===== src/rtl/microseq_slice.sv =====
// microseq_slice -- microprogram next-address sequencer.
//
// Holds the microPC, an auxiliary address register (ar) and a LIFO
// return-address stack of DEPTH entries. It produces the next microaddress
// combinationally from one of pc / ar / stack top / din, ORed with orin,
// and gated by zero_n.
//
// Parameters:
//   WIDTH  microaddress width (>=4)
//   DEPTH  return-stack entries (>=2)
//
// Ports:
//   clock        rising-edge clock
//   reset_n      synchronous active-low reset
//   din          direct branch address
//   rin          auxiliary register load value
//   orin         OR-mask applied to the selected address
//   sel          source: 00 pc, 01 ar, 10 stack top, 11 din
//   zero_n       0 forces yout to zero
//   cin          microPC increment enable
//   re_n         0 loads ar from rin
//   fe_n         0 enables a stack operation
//   pup          with fe_n=0: 1 push, 0 pop
//   yout         next microaddress (combinational)
//   cout         cin & (yout all ones)
//   stack_full   count == DEPTH
//   stack_empty  count == 0
//   stack_err    sticky overflow/underflow flag
//
// Build option: define MICROSEQ_STACK_GUARD_EN to drop pushes when the stack
// is full and pops when it is empty, and to set the sticky stack_err flag
// when that happens. Without it the stack is circular and stack_err is 0.
module microseq_slice #(
   parameter int unsigned WIDTH = 12,
   parameter int unsigned DEPTH = 4
) (
   input  logic             clock,
   input  logic             reset_n,
   input  logic [WIDTH-1:0] din,
   input  logic [WIDTH-1:0] rin,
   input  logic [WIDTH-1:0] orin,
   input  logic [1:0]       sel,
   input  logic             zero_n,
   input  logic             cin,
   input  logic             re_n,
   input  logic             fe_n,
   input  logic             pup,
   output logic [WIDTH-1:0] yout,
   output logic             cout,
   output logic             stack_full,
   output logic             stack_empty,
   output logic             stack_err
);

   localparam int unsigned CW = $clog2(DEPTH + 1);
   localparam int unsigned PW = $clog2(DEPTH);
   localparam logic [CW-1:0] FULL = CW'(DEPTH);
   localparam logic [PW-1:0] LAST = PW'(DEPTH - 1);

   logic [WIDTH-1:0] pc;
   logic [WIDTH-1:0] ar;
   logic [WIDTH-1:0] stack [DEPTH];
   logic [CW-1:0]    count;
   // sp is the next write slot; it wraps modulo DEPTH independently of count
   // so the circular build can keep overwriting the oldest entry.
   logic [PW-1:0]    sp;
   logic [PW-1:0]    sp_inc;
   logic [PW-1:0]    sp_dec;
   logic [WIDTH-1:0] top;
   logic [WIDTH-1:0] mux;
   logic             push;
   logic             pop;

   assign push = ~fe_n & pup;
   assign pop  = ~fe_n & ~pup;

   always_comb begin
      sp_inc = (sp == LAST) ? '0 : sp + PW'(1);
      sp_dec = (sp == '0) ? LAST : sp - PW'(1);
   end

   // A push in the same cycle looks ahead: the top is the value being pushed.
   always_comb begin
      top = '0;
      if (push)
         top = pc;
      else if (count != '0)
         top = stack[sp_dec];
   end

   always_comb begin
      mux = pc;
      case (sel)
         2'b00: mux = pc;
         2'b01: mux = ar;
         2'b10: mux = top;
         2'b11: mux = din;
         default: mux = pc;
      endcase
   end

   always_comb begin
      yout = '0;
      if (reset_n && zero_n)
         yout = mux | orin;
      cout = reset_n & cin & (&yout);
   end

   assign stack_full  = (count == FULL);
   assign stack_empty = (count == '0);

   always_ff @(posedge clock) begin
      if (!reset_n) begin
         pc    <= '0;
         ar    <= '0;
         count <= '0;
         sp    <= '0;
         for (int unsigned i = 0; i < DEPTH; i++)
            stack[i] <= '0;
      end else begin
         pc <= yout + WIDTH'(cin);
         if (!re_n)
            ar <= rin;
`ifdef MICROSEQ_STACK_GUARD_EN
         if (push) begin
            if (count != FULL) begin
               stack[sp] <= pc;
               sp        <= sp_inc;
               count     <= count + CW'(1);
            end
         end else if (pop) begin
            if (count != '0) begin
               sp    <= sp_dec;
               count <= count - CW'(1);
            end
         end
`else
         if (push) begin
            stack[sp] <= pc;
            sp        <= sp_inc;
            if (count != FULL)
               count <= count + CW'(1);
         end else if (pop) begin
            sp <= sp_dec;
            if (count != '0)
               count <= count - CW'(1);
         end
`endif
      end
   end

`ifdef MICROSEQ_STACK_GUARD_EN
   logic err;

   always_ff @(posedge clock) begin
      if (!reset_n)
         err <= 1'b0;
      else if ((push && count == FULL) || (pop && count == '0))
         err <= 1'b1;
   end

   assign stack_err = err;
`else
   assign stack_err = 1'b0;
`endif

endmodule


===== config.mk =====
export PLATFORM = ihp-sg13g2
export DESIGN_NAME = microseq_slice
export DESIGN_NICKNAME = d
export VERILOG_FILES = /design/src/rtl/microseq_slice.sv
export SDC_FILE = /design/constraint.sdc
export NUM_CORES = 1
export LEC_CHECK = 0
export ABC_AREA = 1
export BUFFER_PORTS_ARGS = -buffer_cell sg13g2_buf_2
export CAP_MARGIN = 25
export CORE_UTILIZATION = 58
export DETAILED_ROUTE_END_ITERATION = 12
export GPL_ROUTABILITY_DRIVEN = 0
export HOLD_SLACK_MARGIN = 0.12
export PLACE_DENSITY = 0.93
export SETUP_SLACK_MARGIN = 0.2
export SLEW_MARGIN = 5
export SYNTH_ARGS = -nofsm -noshare
export SYNTH_HDL_FRONTEND = slang
export SYNTH_SLANG_ARGS = --single-unit

===== constraint.sdc =====
create_clock -name clock -period 1.9 [get_ports clock]
set_clock_uncertainty 0.05 [all_clocks]
set_input_delay 0.095 -clock clock [delete_from_list [all_inputs] [get_ports clock]]
set_output_delay 0.095 -clock clock [all_outputs]
set_load 0.02 [all_outputs]

Word level (Yosys, flattened, before mapping) --
Memory sizes are Yosys's and may differ from the RTL's. Cells that the tools add are included.
Word-level totals: bits in registers 29, RAM bits 48, input port bits 45, output and inout bits 16, word-level logic and storage cells 53, memories 1
Memory list:
- stack | depth 4, width 12, rd ports 1, clocked after memory_dff 0, write ports 4, line 62 | logic [WIDTH-1:0] stack [DEPTH];
Operators by class: $add $sub $neg 5, eq/ne operators 7, muxes and demuxes 19, bitwise operators 7, reduce and logical (&&, ||, !) cells 10
Operators by type and width (count):
- 12-bit 2-to-1 mux | 4
- 12-bit one-hot mux with 4 select lines | 1
- 12-bit by 1-bit adder with 12-bit output | 1
- 3-bit 2-to-1 mux | 4
- 12-bit bitwise OR | 1
- 12-bit AND reduction | 1
- 12-bit OR reduction | 1
- 2-bit 2-to-1 mux | 5
- 2-bit == test, second input constant | 3
- 1-bit 2-to-1 mux | 5
- 1-bit bitwise AND | 4
- 2-bit logical NOT | 2
- 2-bit nonzero test | 2
- 3-bit by 1-bit adder with 3-bit output, second input constant | 1
- 3-bit == test, second input constant | 1
- 3-bit logical NOT | 1
- 3-bit inequality test, second input constant | 1
- 3-bit AND reduction | 1
- 3-bit nonzero test | 1
- 3-bit by 1-bit subtractor with 3-bit output, second input constant | 1
- 2-bit by 1-bit adder with 2-bit output, second input constant | 1
- 2-bit by 1-bit == test with 1-bit output, second input constant | 1
- 2-bit by 1-bit inequality test with 1-bit output, second input constant | 1
- 1-bit NOT | 2
- other kinds (2) | 2

Depth between registers and ports, before layout --
Gate-level depths: netlist of run 1. An unclocked memory read counts as a cell.
word-level depth 10, mapped depth 16, gate-level depth less buffers 15

Worst setup path after synthesis of run 1 --
OpenSTA, ideal clock, no wires.
path type reg-to-output, from register count[0], to output port cout, arrival 1.359 ns, required time 1.755 ns, path slack 0.396 ns, cell stages (with the launch flop) 14, cells stage by stage dfrbpq_1 -> nor2_2 -> inv_2 -> nor2_2 -> nor2_2 -> buf_8 -> nand2_2 -> nand2_2 -> nand2_2 -> a21oi_2 -> nand2_2 -> nor2_2 -> nand3_1 -> nor2_1
On the way: cells in the longest elaborated chain, start to end 8
RTL lines:
- from (decl) | line 63 | logic [CW-1:0] count;
- from (signal assigned) | line 142 | count <= count + CW'(1);
- from (signal assigned) | line 146 | count <= count - CW'(1);
- 3-bit nonzero test | line 87 | else if (count != '0)
- 12-bit 2-to-1 mux | line 87
- 12-bit 2-to-1 mux | line 85 | if (push)
- 12-bit one-hot mux with 4 select lines | line 93 | case (sel)
- 12-bit bitwise OR | line 105 | yout = mux | orin;
- 12-bit 2-to-1 mux | line 104 | if (reset_n && zero_n)
- net yout[4] | line 48 | output logic [WIDTH-1:0] yout,
- 12-bit AND reduction | line 106 | cout = reset_n & cin & (&yout);
- 1-bit bitwise AND | line 106
- to (decl) | line 49 | output logic cout,
The timed path passes the listed nets, and every way through them passes these cells.

Final worst setup path of run 1 --
from register sp[0], to register pc[11]
On the way: cells in the longest elaborated chain, start to end 9, elaborated cells between the ends (all ways) 10, classes of those cells add/sub: 2; mux: 5; bitwise: 1; reduce/logical: 1; memory: 1
RTL lines:
- from (decl) | line 66 | logic [PW-1:0] sp;
- from (signal assigned) | line 140 | sp <= sp_inc;
- from (signal assigned) | line 144 | sp <= sp_dec;
- 2-bit by 1-bit subtractor with 2-bit output / 2-bit logical NOT (equally long branches) | line 79 | sp_dec = (sp == '0) ? LAST : sp - PW'(1);
- 2-bit 2-to-1 mux * | line 79
- memory read 4 x 12 bit *
- 12-bit 2-to-1 mux * | line 87
- 12-bit 2-to-1 mux * | line 85
- 12-bit one-hot mux with 4 select lines * | line 93
- 12-bit bitwise OR * | line 105
- 12-bit 2-to-1 mux * | line 104
- 12-bit by 1-bit adder with 12-bit output * | line 121 | pc <= yout + WIDTH'(cin);
- to (signal assigned) | line 121
- to (decl) | line 60 | logic [WIDTH-1:0] pc;
Every way passes the cells marked *; elsewhere a longest branch is shown, timed or not. A chain may end at the register's enable or synchronous reset.

==> results of run 1 <==
## metal layers
layer   GRT usage (%)  routed length, um  part of all wire [%]  vias to the layer above
Metal4           1.14               3160                    15                        6
Metal1              -                  -                     -                     2326
Metal5              0                 10                 0.046                        -
Metal3           16.0               8150                    37                      478
Metal2           30.4              10400                    48                     2351
## through the flow
stage                     total power [mW]  std cells
after global routing                  4.11        838
final                                 3.98        838
after floorplan                       2.57        650
after global placement                2.65        715
after detailed placement              2.67        715
after CTS                             3.83        817
## what timing repair did
action | CTS | global route
endpoints found under the hold margin | 21 | 0
pin swaps | 10 | 22
resized for setup | 26 | 71
setup endpoints to repair | 13 | 26
gates cloned | 0 | 0
hold buffers | 33 | 0
setup buffers | 49 | 21
## worst reg2reg max path: cells and delay by family (launching register included)
| family | cells | stage delay, ns |
|---|---|---|
| and+or+nand+nor | 13 | 0.97 |
| buffers and inverters | 8 | 0.58 |
| DFF | 1 | 0.26 |
## area by class of cell
| type | instances | area (um2) |
|---|---|---|
| flip-flops and latches | 77 | 3780 |
| multi-input cells | 379 | 3450 |
| fillers | 444 | 2320 |
| repair buffers | 195 | 2100 |
| tie cells | 78 | 566 |
| inverters | 89 | 541 |
| clock buffers | 17 | 392 |
| clock inverters | 3 | 16.3 |
## final timing paths
check | slack [ns] | endpoint | cells after the start | startpoint
worst max-delay path | -0.12 | pc[11] | 21 | sp[0]
worst min-delay path | 0.15 | pc[2] | 7 | orin[1]
worst max register to register | -0.12 | pc[11] | 21 | sp[0]
worst min register to register | 0.25 | ar[6] | 2 | ar[6]
## state kept, by name, indices dropped and copies added, names as in the netlist
name	cells
pc	12
ar	12
stack	48
count	3
sp	2
## power groups by stage
stage               registers (mW)  logic, mW  clock network (mW)
finish                        2.29      0.600                1.09
global route                  2.29      0.648                1.17
CTS                           2.28      0.474                1.07
detailed placement            2.31      0.362                   0
global placement              2.30      0.346                   0
floorplan                     2.30      0.270                   0
## cells in the mapped netlist, types with 7 or more instances
cell | count | share of area, %
dfrbpq_1 | 77 | 48
nor2_1 | 35 | 3.2
a221oi_1 | 12 | 2.2
nand2_2 | 10 | 1.4
buf_1 | 15 | 1.4
a21oi_1 | 33 | 3.8
o21ai_1 | 78 | 9.0
inv_1 | 84 | 5.8
nand2_1 | 166 | 15
a21o_1 | 10 | 1.6
nor2_2 | 7 | 0.97
## logic make-up after synthesis
family	after synthesis
multiplexers	2
AND/OR/NAND/NOR	237
flip-flops	77
AO/OA/AOI/OAI	134
other	2
XOR/XNOR	6
buffers and inverters	116
==> key figures, run 1 <==
Critical path
  – Crit-path max cell delay: 0.26 ns
  – CP Buf/Inv Count: 8
  – Critical path type: reg -> reg
  – CP max FO: 8
  – CP required: slightly above 2 ns
  – Data arrival, critical path: 2.19 ns
  – Most used cell, CP: nand2_1
  – Family with the most delay on the worst path: simple AND/OR/NAND/NOR gates
  – Crit path cell chain: nor2_2 > buf_8 > nand2_1 > nand2_1 > nand2_1 > nand2_1 > nand2_1 > nand2_1 > nand2_1 > nand3_1 > nor2_2 > nand3_1 > buf_1 > buf_1 > buf_1 > buf_1 > buf_1 > buf_1 > buf_1 > nand2_1 > nand2_1
  – Setup crit end kind: register
  – Worst path slowest cell: dfrbpq_2
  – CP startpoint kind: register

STA
  – Worst-Margin Slew: 0.365 ns
  – Setup TNS: -0.169 ns
  – Setup-failing EPs final: 2
  – Period Utilization, post-route: 106%
  – Fin. max-slew vios: 0
  – FMAX: 0.496 GHz
  – RSZ-0062 raised after global routing: true
  – Pins over their fanout limit: 1
  – Fin. Hold Viols: 0
  – Relative max-transition margin: 85.5%
  – Worst hold slack: between 0.15 and 0.2 ns
  – Fin worst setup slack: -0.117 ns
  – Final Critical Period: 2.02 ns

Global route
  – Gr usage total: 11.4%
  – Number of global-route vias before repair: 4,525
  – First-pass GRT wire length: ~30 mm
  – Largest net degree at the start of global routing: 17
  – Grt ovf: 0
  – Initial antenna violation count: 0

Logic synthesis
  – Mux contribution to synthesized area: 0.460%
  – Ys Warns: 1
  – Complex-gate fraction of the synthesized area: 16.8%
  – Sequential element share of the synthesized area: 47.8%
  – Simple-Gate Fraction of Synth Area: 23.2%
  – Cells after synthesis: between 500 and 600
  – Synth Cell Area: 0.00789 mm2
  – Yosys reg bits: 77
  – Largest family of logic cells by synthesized area: simple AND/OR/NAND/NOR gates
  – Xor-xnor portion of the synthesized cell area: 1.10%
  – Syn avg cell area: 13.7 um2
  – Most used DFF post-synth: dfrbpq_1
  – Netlist cell types: 30

Drt
  – Post-route ant nets: 0
  – DRC viols: 0
  – Drt total wl: 21.7 mm
  – Routed len/inst: roughly 26 um
  – Via Count: 5,161
  – Number of DRC markers in iteration 0: 573
  – Vias per cell: 6.16
  – Pre-antenna DRT Iters: 5

Finish
  – Layout cell share with drive strength beyond 1: around a fifth
  – Most common cell after layout, fill and taps aside: nand2_1
  – Area Growth Syn to Fin: 37.5%
  – Design area: 0.0109 mm2
  – Number of diodes: 0
  – Final design utilization: between 80 and 90%
  – Commonest non-fill, non-tap cells in the layout: nand2_1 (139), inv_1 (83), o21ai_1 (78)
  – Nets: between 800 and 900

Run
  – Max Cap Viol: 0

Clock network
  – Clk sinks: 77
  – CTS clock-pin slew for the worst setup and hold paths: 0.04 ns
  – CTS tree: built
  – Clk buf depth: 2
  – CTS root buf: buf_4
  – Worst skew pair latency: 0.35 ns
  – Htree depth: 4
  – Num CTS Buffers: 17

Floorplanning
  – Initial Utilization: 59.9%
  – Die H: 152 um
  – Die Span X: 152 um
  – Core Region: 0.0132 mm2
  – Die area: roughly 0.023 mm2
  – Tapcells: 0
  – Rows: 30
  – Num ports: 61

Place
  – DP HPWL: 12.3 mm
  – Buffers on Ports: 59
  – DP Area: 0.00891 mm2
  – Setup WS pre-CTS: 0.133 ns

Power and ir drop
  – Seq pwr share: 57.5%
  – Switch share: slightly above 20%
  – Leakage: 243 nW
  – Pwr Density: between 300 and 400 mW/mm2
  – Fraction of power consumed by the clock network: between 20% and 30%
  – Combinational Power Share: ~15%
  – Internal power: 3.16 mW
  – VDD IR max: approximately 6.6 mV
  – Net Sw Power: 0.823 mW

Outcome
  – Violated checks: max-fanout violations, negative setup slack
  – Status: finished with violations

Worst hold path
  – HP Class: in -> reg
No activity file was read; power rests on OpenSTA's default activity.
==> inputs of run 2 (changes only) <==
Settings changed: SETUP_SLACK_MARGIN 0.2 to not set.
==> key figures, run 2 (synthesis results as in run 1) <==
Outcome
  – Status: finished with violations
  – Violated checks: max-fanout violations

Finish
  – # fillers: 550 (+24%)
  – Most common cell after layout, fill and taps aside: nand2_1
  – Non-Filler Instances: 796 (-5.0%)
  – Commonest non-fill, non-tap cells in the layout: nand2_1 (154), inv_1 (87), o21ai_1 (78)
  – Largest registers: stack: 48 flops, ar: 12 flops, pc: 12 flops
  – Largest register FFs: 48 (unchanged)
  – Area Growth Syn to Fin: 29.9%
  – Number of diodes: 0 (unchanged)
  – Reg with most FFs: stack
  – Layout cell share with drive strength beyond 1: 16.7% (-4.5 points)
  – Nets: 840 (-4.8%)

Place
  – DP HPWL: 12.3 mm (unchanged)
  – Buffers on Ports: 59 (unchanged)
  – Post-Place Cells: 715 (unchanged)

Drt
  – Post-route ant nets: 0 (unchanged)
  – DRC viols: 0 (unchanged)
  – Vias per cell: 5.53 (-10%)
  – DR WL Metal4: 1.16 mm (-63%)
  – Routed Metal3 length: 7.10 mm (-13%)
  – Number of DRC markers in iteration 0: 406 (-29%)
  – Drt total wl: 17.0 mm (-22%)
  – DRT Metal2 WL: 8.77 mm (-16%)
  – Via Count: 4,402 (-15%)
  – Routed len/inst: 21.4 um (-18%)
  – Pre-antenna DRT Iters: 5 (unchanged)

Global route
  – Gr usage total: 10.2% (-1.2 points)
  – Grt ovf: 0 (unchanged)
  – First-pass GRT wire length: 27.0 mm (-9.7%)
  – Initial antenna violation count: 0 (unchanged)
  – Number of global-route vias before repair: 4,269 (-5.7%)
  – Largest net degree at the start of global routing: 17 (unchanged)

Clock network
  – CTS clock-pin slew for the worst setup and hold paths: 0.04 ns (about the same)
  – Worst skew pair latency: 0.34 ns (about the same)
  – CTS root buf: buf_4
  – Num CTS Buffers: 17 (unchanged)
  – Clk sinks: 77 (unchanged)
  – Clk buf depth: 2 (unchanged)
  – CTS tree: built
  – Htree depth: 4 (unchanged)

Power and ir drop
  – VDD IR max: 5.95 mV (-10%)
  – Leakage: 255 nW (+5.0%)
  – Pwr Density: 373 mW/mm2 (+1.6%)

STA
  – Relative max-transition margin: 85.7% (+0.24 points)
  – Fin. Hold Viols: 0 (unchanged)
  – Setup-failing EPs final: 0 (-2)
  – Pins over their fanout limit: 1 (unchanged)
  – RSZ-0062 raised after global routing: true
  – Fin. max-slew vios: 0 (unchanged)
  – FMAX: 0.533 GHz (+7.5%)
  – Worst-Margin Slew: 0.359 ns (-0.00592 ns)
  – Period Utilization, post-route: 98.8% (-7.4 points)
  – Final Critical Period: 1.88 ns (-0.140 ns)
  – Worst hold slack: 0.132 ns (-0.0195 ns)

Floorplanning
  – Core Region: 0.0132 mm2 (unchanged)
  – Die Span X: 152 um (unchanged)
  – Num ports: 61 (unchanged)
  – Rows: 30 (unchanged)
  – Die area: 0.0230 mm2 (unchanged)
  – Tapcells: 0 (unchanged)
  – Initial Utilization: 59.9% (unchanged)
  – Die H: 152 um (unchanged)

Critical path
  – Critical path type: reg -> out
  – Data arrival, critical path: 1.73 ns (-0.46 ns)
  – Setup crit end kind: primary output
  – CP startpoint kind: register
  – CP required: 1.75 ns (-0.32 ns)
  – CP max FO: 7 (-1)

Worst hold path
  – HP Class: in -> reg

Run
  – Max Cap Viol: 0 (unchanged)
-- run 2: cell count changes in the layout (fill, tap and decap cells not counted), moves of 7 or more --
cell,previous run,this run
buf_2,72,65
buf_1,75,47
buf_8,29,19
nand2_1,139,154
nand2_2,37,22
-- run 2: final timing paths --
check	start	to	slack, ns	cells after the start
max	sp[0]	cout	0.02	11
max reg2reg	sp[0]	pc[10]	0.12	13
min reg2reg	ar[0]	ar[0]	0.25	2
min	orin[11]	pc[11]	0.13	7
-- run 2: area by class of cell --
type / instances / area [um2] / area share (%)
clock buffer: 17 / 392 / 3.83
clock inverter: 3 / 16.3 / 0.159
inverter: 89 / 519 / 5.06
multi-input combinational: 379 / 3350 / 32.7
sequential: 77 / 3780 / 36.9
tie: 78 / 566 / 5.53
timing repair buffer: 153 / 1620 / 15.8
-- run 2: critical path, stage by stage (launching register included) --
cell,delay (ns)
dfrbpq_2,0.25
nand2_2,0.13
buf_2,0.11
buf_2,0.08
o21ai_1,0.12
nand2_1,0.09
nand2_2,0.05
a21oi_2,0.07
nor3_2,0.15
nand3_1,0.13
nor2_1,0.09
buf_2,0.12
-- run 2: power by group --
| part | switching (mW) | internal (mW) |
|---|---|---|
| Clock | 0.420 | 0.639 |
| Sequential | 0.0252 | 2.26 |
| Combinational | 0.278 | 0.199 |
-- run 2: repair_timing --
item	in CTS	in global routing
hold endpoints to repair	23	0
hold buffers	36	0
setup buffers	8	17
pin swaps	5	13
resized for setup	6	32
endpoints found under the setup margin	1	8
-- run 2: metrics by stage --
step                power (mW)  worst slack (ns)  setup TNS, ns  util (%)  instance area [um2]
global route              3.96            -0.111         -0.133      77.8                10200
CTS                       3.78           0.00941              0      75.8                 9980
finish                    3.82            0.0233              0      77.8                10200
detailed placement        2.67             0.133              0      67.6                 8910
floorplan                 2.57             0.396              0         -                 8440
global placement          2.65             0.233              0      67.6                 8910
-- run 2: metal layers --
| metal | track usage, % | vias to the layer above | share of wire [%] |
|---|---|---|---|
| Metal5 | 0 | - | 0.029 |
| Metal3 | 15.0 | 231 | 42 |
| Metal2 | 27.0 | 1934 | 51 |
| Metal4 | 0.394 | 3 | 6.8 |
| Metal1 | - | 2234 | - |
==> inputs of run 3 (changes only) <==
Settings changed: BUFFER_PORTS_ARGS -buffer_cell sg13g2_buf_2 to -buffer_cell sg13g2_buf_4.
==> key figures, run 3 (synthesis results as in run 1) <==
Outcome
  – Status: finished with violations
  – Violated checks: max-fanout violations

Drt
  – Routed len/inst: 22.0 um (+2.6%)
  – Pre-antenna DRT Iters: 5 (unchanged)
  – Via Count: 4,378 (-0.55%)
  – Vias per cell: 5.61 (+1.4%)
  – Number of DRC markers in iteration 0: 430 (+5.9%)
  – DRC viols: 0 (unchanged)
  – Post-route ant nets: 0 (unchanged)
  – Drt total wl: 17.2 mm (+0.71%)

Critical path
  – Most used cell, CP: nand2_2
  – CP required: 1.75 ns (about the same)
  – Critical path type: reg -> out
  – Setup crit end kind: primary output
  – CP max FO: 8 (+1)
  – Crit-path max cell delay: 0.22 ns (-0.03 ns)
  – Data arrival, critical path: 1.73 ns (about the same)
  – Worst reg2reg path depth: 20 (+7)
  – Worst path slowest cell: dfrbpq_2
  – CP startpoint kind: register
  – Crit path cell chain: buf_8 > nor2_2 > a21oi_2 > nand2_2 > nand2_2 > nand2_2 > nand2_2 > a21oi_2 > nand2_2 > nor2_2 > nand3_1 > nor2_1 > buf_4
  – R2r setup slk: 0.10 ns (-0.02 ns)

Clock network
  – CTS root buf: buf_4
  – CTS clock-pin slew for the worst setup and hold paths: 0.03 ns (about the same)
  – Worst skew pair latency: 0.33 ns (about the same)
  – Htree depth: 4 (unchanged)
  – Num CTS Buffers: 17 (unchanged)
  – CTS tree: built
  – Clk buf depth: 2 (unchanged)
  – Clk sinks: 77 (unchanged)

Finish
  – Final design utilization: 78.5% (+0.67 points)
  – Commonest non-fill, non-tap cells in the layout: nand2_1 (149), inv_1 (87), o21ai_1 (78)
  – Number of diodes: 0 (unchanged)
  – Area Growth Syn to Fin: 31.0%
  – Layout cell share with drive strength beyond 1: 17.4% (+0.71 points)
  – Design area: 0.0103 mm2 (+0.87%)
  – Nets: 825 (-1.8%)
  – Largest registers: stack: 48 flops, ar: 12 flops, pc: 12 flops
  – Reg with most FFs: stack
  – Most common cell after layout, fill and taps aside: nand2_1
  – Largest register FFs: 48 (unchanged)

Place
  – DP HPWL: 12.4 mm (+0.92%)
  – DP Area: 0.00925 mm2 (+3.8%)
  – Buffers on Ports: 59 (unchanged)

Global route
  – Largest net degree at the start of global routing: 17 (unchanged)
  – First-pass GRT wire length: 26.7 mm (-1.2%)
  – Number of global-route vias before repair: 4,192 (-1.8%)
  – Grt ovf: 0 (unchanged)
  – Gr usage total: 10.1% (-0.13 points)
  – Initial antenna violation count: 0 (unchanged)

Floorplanning
  – Die Span X: 152 um (unchanged)
  – Core Region: 0.0132 mm2 (unchanged)
  – Initial Utilization: 59.9% (unchanged)
  – Tapcells: 0 (unchanged)
  – Die H: 152 um (unchanged)
  – Rows: 30 (unchanged)
  – Num ports: 61 (unchanged)
  – Die area: 0.0230 mm2 (unchanged)

Worst hold path
  – Hold Path Depth: 7 (unchanged)
  – HP Class: in -> reg

STA
  – Worst-Margin Slew: 0.379 ns (+0.0206 ns)
  – Final Critical Period: 1.88 ns (-0.000800 ns)
  – Worst hold slack: 0.156 ns (+0.0249 ns)
  – Relative max-transition margin: 84.9% (-0.82 points)
  – Fin. Hold Viols: 0 (unchanged)
  – Fin. max-slew vios: 0 (unchanged)
  – Period Utilization, post-route: 98.7% (about the same)
  – FMAX: 0.533 GHz (about the same)
  – Setup-failing EPs final: 0 (unchanged)
  – Pins over their fanout limit: 1 (unchanged)
  – RSZ-0062 raised after global routing: true

Power and ir drop
  – Pwr Density: 370 mW/mm2 (-0.90%)
  – Combinational Power Share: 12.7% (+0.2 points)
  – Seq pwr share: 59.9% (about the same)
  – Internal power: 3.11 mW (+0.20%)
  – Fraction of power consumed by the clock network: 27.5% (-0.2 points)
  – Switch share: 18.7% (-0.20 points)
  – Net Sw Power: 0.715 mW (-1.1%)
  – VDD IR max: 5.91 mV (-0.73%)
  – Leakage: 264 nW (+3.6%)

Run
  – Max Cap Viol: 0 (unchanged)
## run 3: cell types whose count changed in the layout (fill, tap and decap cells not counted), sizes merged
cell / change
dlygate4sd3: -16
buf: +1
## run 3: what timing repair did
action / CTS / global route
setup endpoints to repair: 1 / 12
gates resized for setup: 9 / 33
pin swaps: 6 / 13
setup buffers: 14 / 10
hold endpoints to repair: 21 / 0
hold buffers: 20 / 0
## run 3: power groups by stage
stage               sequential [mW]  clock, mW  combinational, mW
floorplan                      2.30          0              0.270
global placement               2.30          0              0.378
detailed placement             2.31          0              0.393
CTS                            2.28       1.08              0.437
global route                   2.29       1.16              0.531
finish                         2.29       1.05              0.483
## run 3: metrics by stage
| step | total power [mW] | instances | worst slack, ns | TNS (ns) |
|---|---|---|---|---|
| 6_report | 3.82 | 781 | 0.0241 | 0 |
| 2_1_floorplan | 2.57 | 650 | 0.396 | 0 |
| 3_3_place_gp | 2.68 | 717 | 0.273 | 0 |
| 5_1_grt | 3.98 | 781 | -0.103 | -0.236 |
| 4_1_cts | 3.80 | 771 | 0.00409 | 0 |
| 3_5_place_dp | 2.70 | 717 | 0.211 | 0 |
## run 3: layout make-up
type	count	area, um2
Timing Repair Buffer	138	1690
Clock inverter	3	16.3
Inverter	89	519
Clock buffer	17	392
Fill cell	489	2840
Multi-Input combinational cell	379	3370
Tie cell	78	566
Sequential cell	77	3780
## run 3: worst max-delay path: cells and delay by family, from the launching register on
kind,cells,cell delay [ns]
compound gates,2,0.23
buf+inv,2,0.21
flops,1,0.22
simple gates,9,0.74
## run 3: final timing paths
path / end / startpoint
worst max register to register: pc[3] / sp[1]
worst min-delay path: pc[1] / orin[1]
worst min register to register: ar[0] / ar[0]
worst max-delay path: cout / sp[1]
## run 3: layer usage
metal | wire, um | part of all wire [%] | GRT usage [%] | vias to the layer above
Metal1 | - | - | - | 2213
Metal2 | 8840 | 52 | 27.3 | 1929
Metal3 | 7060 | 41 | 14.4 | 234
Metal4 | 1250 | 7.3 | 0.237 | 2
Metal5 | 2 | 0.012 | 0 | -
